File: src/rtl/softmax_normalizer_if.sv
// -----------------------------------------------------------------------------
// softmax_normalizer_if
//
// Bundles the input and output handshakes of the softmax normalizer.
//
// Handshake rule (both sides): a transfer happens on a rising clock edge where
// valid and ready are both high. A producer holds valid and its payload stable
// until that edge. A consumer may raise or lower ready at any time. Ready never
// depends combinationally on valid.
//
// Signals:
//   in_valid / in_ready   : input handshake (exp1..exp5, den_in payload)
//   exp1..exp5            : {exponent[20:16], mantissa[15:0]}
//   den_in                : {highest[36:32], sum[31:12], 12'b0}
//   out_valid / out_ready : output handshake (prob1..prob5 payload)
//   prob1..prob5          : unsigned Q0.FRAC_W probabilities
//   busy                  : high from input acceptance until out_valid rises
//
// Modports:
//   master : the environment side (drives inputs, consumes results)
//   slave  : the normalizer side
// -----------------------------------------------------------------------------
interface softmax_normalizer_if #(
    parameter int FRAC_W = 16
);
    logic              in_valid;
    logic              in_ready;
    logic [20:0]       exp1;
    logic [20:0]       exp2;
    logic [20:0]       exp3;
    logic [20:0]       exp4;
    logic [20:0]       exp5;
    logic [36:0]       den_in;
    logic              out_valid;
    logic              out_ready;
    logic [FRAC_W-1:0] prob1;
    logic [FRAC_W-1:0] prob2;
    logic [FRAC_W-1:0] prob3;
    logic [FRAC_W-1:0] prob4;
    logic [FRAC_W-1:0] prob5;
    logic              busy;

    modport master (
        output in_valid, exp1, exp2, exp3, exp4, exp5, den_in, out_ready,
        input  in_ready, out_valid, prob1, prob2, prob3, prob4, prob5, busy
    );

    modport slave (
        input  in_valid, exp1, exp2, exp3, exp4, exp5, den_in, out_ready,
        output in_ready, out_valid, prob1, prob2, prob3, prob4, prob5, busy
    );
endinterface

File: src/rtl/softmax_normalizer.sv
// -----------------------------------------------------------------------------
// softmax_normalizer
//
// Final softmax stage. Takes five block-floating exponentials and the packed
// denominator {highest, sum} from the denominator block and produces five
// Q0.FRAC_W probabilities. One restoring divider is shared by the five elements
// and processes them one after another, so latency is fixed at
// 5*(FRAC_W+1) cycles from acceptance to out_valid.
//
// Ports:
//   clk       : rising-edge clock
//   rst_n     : asynchronous active-low reset
//   bus       : softmax_normalizer_if.slave (handshakes, operands, results)
//   state_dbg : current FSM state (IDLE=0, LOAD=1, DIV=2, DONE=3)
// -----------------------------------------------------------------------------
module softmax_normalizer #(
    parameter int FRAC_W = 16
) (
    input  logic                 clk,
    input  logic                 rst_n,
    softmax_normalizer_if.slave  bus,
    output logic [1:0]           state_dbg
);
    localparam int CNT_W = (FRAC_W > 1) ? $clog2(FRAC_W) : 1;
    localparam logic [CNT_W-1:0] CNT_LAST = CNT_W'(FRAC_W - 1);

    typedef enum logic [1:0] {
        IDLE = 2'd0,
        LOAD = 2'd1,
        DIV  = 2'd2,
        DONE = 2'd3
    } state_t;

    state_t            state;
    logic [20:0]       exp_q [5];
    logic [4:0]        highest_q;
    logic [19:0]       den_q;
    logic [2:0]        idx;
    logic [CNT_W-1:0]  cnt;
    logic [20:0]       rem_q;
    logic [FRAC_W-1:0] quo_q;
    logic              zero_q;
    logic              sat_q;
    logic [FRAC_W-1:0] prob_q [5];
    logic              in_ready_q;
    logic              out_valid_q;
    logic              busy_q;

    // Low 12 bits of den_in carry no information.
    logic den_lsb_unused;
    assign den_lsb_unused = ^bus.den_in[11:0];

    // Alignment of the current element onto the common (highest) exponent.
    logic [20:0] cur_exp;
    logic [4:0]  cur_e;
    logic [15:0] cur_m;
    logic [4:0]  shift;
    logic [15:0] num;

    // One restoring-division step.
    logic [21:0]       trial;
    logic [20:0]       diff;
    logic              ge;
    logic [20:0]       rem_nxt;
    logic [FRAC_W-1:0] quo_nxt;

    always_comb begin
        cur_exp = exp_q[idx];
        cur_e   = cur_exp[20:16];
        cur_m   = cur_exp[15:0];
        // An element above the reported maximum is treated as unshifted.
        shift   = (cur_e > highest_q) ? 5'd0 : (highest_q - cur_e);
        num     = (shift >= 5'd16) ? 16'd0 : (cur_m >> shift);

        trial   = {rem_q, 1'b0};
        // Only the low 21 bits of the difference are ever kept.
        diff    = trial[20:0] - {1'b0, den_q};
        ge      = (trial >= {2'b00, den_q});
        rem_nxt = ge ? diff : trial[20:0];
        quo_nxt = {quo_q[FRAC_W-2:0], ge};
    end

    always_ff @(posedge clk or negedge rst_n) begin
        if (!rst_n) begin
            state       <= IDLE;
            for (int i = 0; i < 5; i++) begin
                exp_q[i]  <= '0;
                prob_q[i] <= '0;
            end
            highest_q   <= '0;
            den_q       <= '0;
            idx         <= '0;
            cnt         <= '0;
            rem_q       <= '0;
            quo_q       <= '0;
            zero_q      <= 1'b0;
            sat_q       <= 1'b0;
            in_ready_q  <= 1'b1;
            out_valid_q <= 1'b0;
            busy_q      <= 1'b0;
        end else begin
            case (state)
                IDLE: begin
                    if (bus.in_valid && in_ready_q) begin
                        exp_q[0]   <= bus.exp1;
                        exp_q[1]   <= bus.exp2;
                        exp_q[2]   <= bus.exp3;
                        exp_q[3]   <= bus.exp4;
                        exp_q[4]   <= bus.exp5;
                        highest_q  <= bus.den_in[36:32];
                        den_q      <= bus.den_in[31:12];
                        idx        <= 3'd0;
                        in_ready_q <= 1'b0;
                        busy_q     <= 1'b1;
                        state      <= LOAD;
                    end
                end

                LOAD: begin
                    rem_q  <= {5'd0, num};
                    quo_q  <= '0;
                    // Division by zero outranks saturation.
                    zero_q <= (den_q == 20'd0);
                    sat_q  <= (den_q != 20'd0) && ({4'd0, num} >= den_q);
                    cnt    <= '0;
                    state  <= DIV;
                end

                DIV: begin
                    rem_q <= rem_nxt;
                    quo_q <= quo_nxt;
                    cnt   <= cnt + 1'b1;
                    if (cnt == CNT_LAST) begin
                        if (zero_q)
                            prob_q[idx] <= '0;
                        else if (sat_q)
                            prob_q[idx] <= '1;
                        else
                            prob_q[idx] <= quo_nxt;

                        if (idx == 3'd4) begin
                            busy_q      <= 1'b0;
                            out_valid_q <= 1'b1;
                            state       <= DONE;
                        end else begin
                            idx   <= idx + 3'd1;
                            state <= LOAD;
                        end
                    end
                end

                DONE: begin
                    // Re-arm in_ready only after leaving DONE, so a new
                    // transaction cannot be taken on the same edge.
                    if (bus.out_ready) begin
                        out_valid_q <= 1'b0;
                        in_ready_q  <= 1'b1;
                        state       <= IDLE;
                    end
                end

                default: state <= IDLE;
            endcase
        end
    end

    assign bus.in_ready  = in_ready_q;
    assign bus.out_valid = out_valid_q;
    assign bus.busy      = busy_q;
    assign bus.prob1     = prob_q[0];
    assign bus.prob2     = prob_q[1];
    assign bus.prob3     = prob_q[2];
    assign bus.prob4     = prob_q[3];
    assign bus.prob5     = prob_q[4];
    assign state_dbg     = state;

endmodule

File: src/flat_wrapper.sv
// flat-port wrapper written by rule: the top's interface ports become plain ports
module softmax_normalizer_flat 
#(
    parameter int FRAC_W = 16
)
  (clk, rst_n, state_dbg, bus_in_valid, bus_exp1, bus_exp2, bus_exp3, bus_exp4, bus_exp5, bus_den_in, bus_out_ready, bus_in_ready, bus_out_valid, bus_prob1, bus_prob2, bus_prob3, bus_prob4, bus_prob5, bus_busy);
  softmax_normalizer_if #(.FRAC_W(FRAC_W)) bus_i ();
  input  logic clk;
  input  logic rst_n;
  output logic [1:0] state_dbg;
  input wire logic [$bits(bus_i.in_valid)-1:0] bus_in_valid;
  input wire logic [$bits(bus_i.exp1)-1:0] bus_exp1;
  input wire logic [$bits(bus_i.exp2)-1:0] bus_exp2;
  input wire logic [$bits(bus_i.exp3)-1:0] bus_exp3;
  input wire logic [$bits(bus_i.exp4)-1:0] bus_exp4;
  input wire logic [$bits(bus_i.exp5)-1:0] bus_exp5;
  input wire logic [$bits(bus_i.den_in)-1:0] bus_den_in;
  input wire logic [$bits(bus_i.out_ready)-1:0] bus_out_ready;
  output wire logic [$bits(bus_i.in_ready)-1:0] bus_in_ready;
  output wire logic [$bits(bus_i.out_valid)-1:0] bus_out_valid;
  output wire logic [$bits(bus_i.prob1)-1:0] bus_prob1;
  output wire logic [$bits(bus_i.prob2)-1:0] bus_prob2;
  output wire logic [$bits(bus_i.prob3)-1:0] bus_prob3;
  output wire logic [$bits(bus_i.prob4)-1:0] bus_prob4;
  output wire logic [$bits(bus_i.prob5)-1:0] bus_prob5;
  output wire logic [$bits(bus_i.busy)-1:0] bus_busy;
  assign bus_i.in_valid = bus_in_valid;
  assign bus_i.exp1 = bus_exp1;
  assign bus_i.exp2 = bus_exp2;
  assign bus_i.exp3 = bus_exp3;
  assign bus_i.exp4 = bus_exp4;
  assign bus_i.exp5 = bus_exp5;
  assign bus_i.den_in = bus_den_in;
  assign bus_i.out_ready = bus_out_ready;
  assign bus_in_ready = bus_i.in_ready;
  assign bus_out_valid = bus_i.out_valid;
  assign bus_prob1 = bus_i.prob1;
  assign bus_prob2 = bus_i.prob2;
  assign bus_prob3 = bus_i.prob3;
  assign bus_prob4 = bus_i.prob4;
  assign bus_prob5 = bus_i.prob5;
  assign bus_busy = bus_i.busy;
  softmax_normalizer #(.FRAC_W(FRAC_W)) u_core (.clk(clk), .rst_n(rst_n), .bus(bus_i), .state_dbg(state_dbg));
endmodule
File: config.mk
export PLATFORM = asap7
export DESIGN_NAME = softmax_normalizer_flat
export DESIGN_NICKNAME = d
export VERILOG_FILES = /design/src/rtl/softmax_normalizer_if.sv /design/src/rtl/softmax_normalizer.sv /design/src/flat_wrapper.sv
export SDC_FILE = /design/constraint.sdc
export NUM_CORES = 1
export LEC_CHECK = 0
export BUFFER_PORTS_ARGS = -buffer_cell BUFx4_ASAP7_75t_R
export CAP_MARGIN = 20
export CORE_MARGIN = 2.5
export CORE_UTILIZATION = 35
export CORNER = WC
export CTS_BUF_LIST = BUFx2_ASAP7_75t_R BUFx4_ASAP7_75t_R BUFx8_ASAP7_75t_R
export DETAILED_ROUTE_END_ITERATION = 10
export HOLD_SLACK_MARGIN = 8.0
export PLACE_DENSITY = 0.65
export SLEW_MARGIN = 10
export SYNTH_ARGS = -nofsm -noshare
export SYNTH_HDL_FRONTEND = slang
export SYNTH_SLANG_ARGS = --single-unit
export TNS_END_PERCENT = 10
File: constraint.sdc
# times in ps, capacitances in fF
create_clock -name clk -period 970 [get_ports clk]
set_input_delay 97 -clock clk [delete_from_list [all_inputs] [get_ports clk]]
set_output_delay 97 -clock clk [all_outputs]
set_load 10 [all_outputs]
# After elaboration in Yosys (flattened, before gate mapping)
# Cells that the tools add are included.
# totals
regBits	260
in_bits	146
# classes
n_reduce_logical	17
n_bitwise	4
n_addsub	4
mux	34
shift	1
magnitude_cmp	6
n_eq_ne	10
# op_table
op	n
two-way mux 80 bit	2
AND 80 bit	1
bitwise mux 80 bit	1
NOT 80 bit	1
bitwise OR 80 bit	1
binary-select mux 21 bit (select 3 bit)	1
two-way mux 21 bit	3
demux 16 bit (select 3 bit)	1
one-hot mux 21 bit (2 select lines)	1
two-way mux 16 bit	2
one-hot mux 15 bit (2 select lines)	1
greater-or-equal comparator 22 x 20 -> 1 bit	1
subtractor 21 x 20 -> 21 bit	1
greater-or-equal comparator 16 x 20 -> 1 bit	1
zero test 20 bit	1
nonzero test 20 bit	1
>> shifter 16 x 5 -> 16 bit	1
AND reduction 4 bit	3
two-way mux 3 bit	3
two-way mux 1 bit	8
two-way mux 2 bit	4
one-hot mux 2 bit (4 select lines)	1
one-hot mux 4 bit (2 select lines)	1
nonzero test 2 bit	4
21 further kinds	31

# Logic depth before layout (Yosys ltp)
# logic_depth
word_depth	10
depth_mapped	19
ltp_nobuf	15

# Least setup slack after synthesis
# No wires, ideal clock.
# synth_timing
path_kind	register to register
from	register u_core.idx[1]
to	register u_core.sat_q
period_less_slack_ps	937.1
stages_incl_launch_ff	19
setup_slack_ps	32.9
arrival_ps	925.2
setup_ps	11.9
path_cell_list	DFFASRHQNx1 > BUFx6f > BUFx6f > NAND2x1 > OA211x2 > AO221x1 > NAND2x1 > NAND2x1 > NAND2x1 > FAx1 > AO21x1 > BUFx3 > AND2x2 > OA211x2 > OR4x1 > AO222x2 > AO221x1 > AO32x1 > OA21x2
# synth_via
elab_chain_len	10
word_cells_on_any_way	12
# synth_rtl
item	line_no	source
start: declaration	softmax_normalizer.sv:38	logic [2:0] idx;
start signal: assignment	softmax_normalizer.sv:146	idx <= idx + 3'd1;
NOT 3 -> 4 bit (not written as such) (*)	softmax_normalizer.sv:68	cur_exp = exp_q[idx];
binary-select mux 21 bit (select 3 bit) (*)	softmax_normalizer.sv:68	
two-way mux 21 bit (not written as such) (*) (2 in series)	softmax_normalizer.sv:68	
subtractor 5 bit / greater-than comparator 5 bit (equally long branches)	softmax_normalizer.sv:72	shift = (cur_e > highest_q) ? 5'd0 : (highest_q - cur_e);
two-way mux 5 bit	softmax_normalizer.sv:72	
>> shifter 16 x 5 -> 16 bit / greater-or-equal comparator 5 bit (equally long branches)	softmax_normalizer.sv:73	num = (shift >= 5'd16) ? 16'd0 : (cur_m >> shift);
two-way mux 16 bit (*)	softmax_normalizer.sv:73	
greater-or-equal comparator 16 x 20 -> 1 bit (*)	softmax_normalizer.sv:124	sat_q <= (den_q != 20'd0) && ({4'd0, num} >= den_q);
logical AND 1 bit (*)	softmax_normalizer.sv:124	
end signal: assignment	softmax_normalizer.sv:124	
end: declaration	softmax_normalizer.sv:43	logic sat_q;
# Mark *: on every way between the ends. The rest lies on a longest branch, timed or not. The select of a mux whose other input is x is not followed.
# A chain may end at the register's enable or synchronous reset.

# Worst setup path in the final report
# Same ends and word-level chain as after synthesis.

==> summary.md <==
| Metric | Value |
|---|---|
| Final total negative setup slack | 0 ps |
| Post-route minimum period | roughly 950 ps |
| Wire length after detailed routing | 6.14 mm |
| Total overflow reported by the global router | 0 |
| Total routed wire length on the M2 layer | approximately 2.3 mm |
| Sequential area share after synthesis | about 42% |
| Startpoint type of the worst setup path | flip-flop |
| Number of rows created at floorplan | 94 |
| M4 WL post-DR | between 700 and 800 um |
| Number of warnings issued by yosys | 1 |
| Vias in the first global route | between 15000 and 20000 |
| Final Instance Area | 280 um^2 |
| RSZ-0062 raised after global routing | false |
| Kind of end point of the critical path | flip-flop |
| Start-to-end type of the worst setup path | reg2reg |
| Mean Syn Cell Area | around 0.14 um^2 |
| Layout cell share with drive strength beyond 1 | approximately 33% |
| Worst endpoint required time | 1081 ps |
| Latest clock arrival within the worst-skew pair | 122 ps |
| Number of distinct library cells after synthesis | 50 |
| Leading cell type by number of instances after synthesis | DFFASRHQNx1 |
| DIE WIDTH | a little over 30 um |
| Max clock buf depth | 3 |
| I/O Buffers | around 220 |
| Final weighted congestion in routability-driven placement | between 0.5 and 0.6 |
| Count of H-tree levels built during CTS | 2 |
| Wire length of the first global-routing pass | between 9 and 10 mm |
| Number of maximum-capacitance constraint violations | 0 |
| Detailed-route wire length per cell | ~2.6 um |
| Upper clock frequency limit | approximately 1100 MHz |
| Seq cells post-synth | 260 |
| Final Hold Vio Count | 0 |
| Worst Clk Skew | approximately 7.6 ps |
| Power per Cell Area | about 7000 nW/um^2 |
| Most area-consuming cells after synthesis | DFFASRHQNx1 42%, AO21x1 7.6%, NAND2x1 5.6% |
| Via-to-Cell Ratio | a little over 7 |
| Fraction of the cycle the final worst path needs | 97.8% |
| Number of design-rule violations left by the first detailed-router iteration | ~520 |
| Max-slew headroom | around a fifth |
| LEAKAGE | a little over 3000 nW |
| Ys async rst share | 100% |
| Number of placed I/O pins | 231 |
| Cell taking the most area after synthesis | DFFASRHQNx1 |
| Initial Utilization | between 30% and 40% |
| HPWL reported at the end of detailed placement | 4.62 mm |
| Status | finished, final reports clean |
| Number of antenna repair diodes | 0 |
| Post-synth top area share | 42.4% |
| Placement Cell Area | approximately 270 um^2 |
| Max FO, Critical Path | 11 |
| Main synth FF type | DFFASRHQNx1 |
| Via Count | 17400 |
| Global Route Usage Sum | 7.59% |
| Clk pin slew, worst setup/hold paths | 21 ps |
| Nets@finish | 2296 |
| Filler instances | ~3300 |
| TritonCTS buffer count | 37 |
| Most common library cells after synthesis | 260 x DFFASRHQNx1, 203 x AO21x1, 187 x INVx1 |
| Multi-input gate area | roughly 120 um^2 |
| Clock tree from TritonCTS | done |
| Area of the core | roughly 650 um^2 |
| Pin count of the biggest net entering global routing | 80 |
| Number of instances in the synthesized netlist | approximately 1700 |
| Total standard cell area after synthesis | between 200 and 250 um^2 |
| Overall die area | 946 um^2 |
| Class of the tightest hold or removal check | in2reg |
| Length of the first detailed-routing pass in iterations | 6 |
| Number of failing setup endpoints in the final timing report | 0 |
| WP data arrival | 1060 ps |
| Slew at the pin with the worst max-slew slack | 253 ps |
| Layout-stage area growth over the synthesis result | 20.4% |
| Peak ir drop on the vdd network | 3.26 mV |
| Sequential cell area | between 90 and 100 um^2 |
| TritonCTS Sinks | between 200 and 300 |
| Vertical die dimension | between 30 and 40 um |
| Final slew viol count | 0 |
| CTS root buffer | BUFx8 |
| M3 wirelength from detailed routing | 2.80 mm |
| Antenna violation net count after detailed routing | 0 |
| Number of design rule violations left after detail routing | 0 |
-- cells in the final DEF, fill, tap and decap left out, drive strengths merged, types with 7 or more instances in the layout --
| master | count |
|---|---|
| NAND2 | 150 |
| OAI22 | 20 |
| INV | 195 |
| OA21 | 102 |
| OAI21 | 29 |
| NOR3 | 9 |
| OR3 | 44 |
| AO221 | 13 |
| AO32 | 17 |
| AO211 | 11 |
| OR2 | 12 |
| AND4 | 19 |
| AOI21 | 27 |
| BUF | 344 |
| AO31 | 7 |
| TIEHI | 260 |
| AOI211 | 10 |
| OA211 | 55 |
| OR4 | 12 |
| XNOR2 | 42 |
| NOR2 | 109 |
| AND2 | 91 |
| AO22 | 11 |
| MAJ | 14 |
| DFFASRHQN | 260 |
| AND3 | 53 |
| AO21 | 204 |
| AND5 | 9 |
-- kinds of logic (layout without fill, tap and decap cells) --
logic type,Yosys count,after routing,synth area share (%)
xor gates and xnor gates,44,44,3.04
other,1,260,0.0188
AOI/OAI and AO/OA,528,528,25.5
DFF,260,260,42.4
buffers and inverters,301,540,7.39
and+or+nand+nor,517,517,20.5
adders and majority gates,18,18,1.14
-- area by class of cell --
class	instances	share of cell area (%)
clock buffer	51	2.86
clock inverter	9	0.334
inverter	187	2.93
multi-input combinational	1107	41.7
sequential	260	35.3
tap	236	2.46
tie	260	4.07
timing repair buffer	293	10.4
-- registers in the layout (all words and copies together) (netlist names), 2 cells and up --
name	cells
u_core.quo_q	15
u_core.bus.prob3	16
u_core.rem_q	21
u_core.state_dbg	2
u_core.bus.prob2	16
u_core.cnt	4
u_core.bus.prob4	16
u_core.exp_q	105
u_core.bus.prob1	16
u_core.highest_q	5
u_core.den_q	20
u_core.bus.prob5	16
u_core.idx	3
-- repair_timing --
action	4_1_cts	5_1_grt
resized for setup	0	8
hold buffers	3	0
endpoints found under the hold margin	62	0
setup endpoints to repair	0	1
setup buffers	0	11
-- layer usage --
layer	vias up	track usage, %
M7	-	0
M6	0	0
M5	2	2.06
M4	183	3.51
M3	1100	14.3
M2	9742	17.4
M1	6380	-
-- path summary, 6_finish.rpt --
path	cells after the start	slack, ps	startpoint	to
min in group asynchronous	3	26	rst_n	u_core.exp_q[104]
setup / recovery	18	22	u_core.idx[1]	u_core.sat_q
hold reg to reg	1	84	u_core.rem_q[20]	u_core.rem_q[20]
max in group asynchronous	5	636	rst_n	u_core.exp_q[69]
setup reg to reg	18	22	u_core.idx[1]	u_core.sat_q
hold / removal	2	17	bus_exp1[9]	u_core.exp_q[93]
-- power by group --
| part | switching [mW] | internal, mW |
|---|---|---|
| Combinational | 0.681 | 0.630 |
| Sequential | 0.0840 | 0.342 |
| Clock | 0.0956 | 0.124 |
| Total | 0.860 | 1.10 |
-- worst max-delay path: stages (launching register included) --
cell and delay, ps:
DFFASRHQNx1 114, BUFx6f 47, BUFx2 35, NOR2x1 17, AO21x1 32, AOI211x1 49, FAx1 87, BUFx6f 48
AOI211x1 18, AND3x2 47, OR2x6 55, BUFx6f 36, OR3x1 61, AND4x1 36, OR4x1 59, OA33x2 69
AND5x1 38, AO32x1 46, OA21x2 36
-- through the flow --
stage                     power [mW]  std cells  hold WS [ps]  worst slack, ps  util [%]
final                           1.96       2403          16.7             21.8      42.9
after global routing            2.03       2403          8.46            0.256      42.9
after CTS                       1.93       2389          11.3             14.5      42.6
after detailed placement        1.71       2326          85.3             21.4      41.2
after global placement          1.69       2326          83.3             27.9      41.2
after floorplan                 1.54       1928          54.2             32.9         -
No activity file was read; power rests on OpenSTA's default activity.
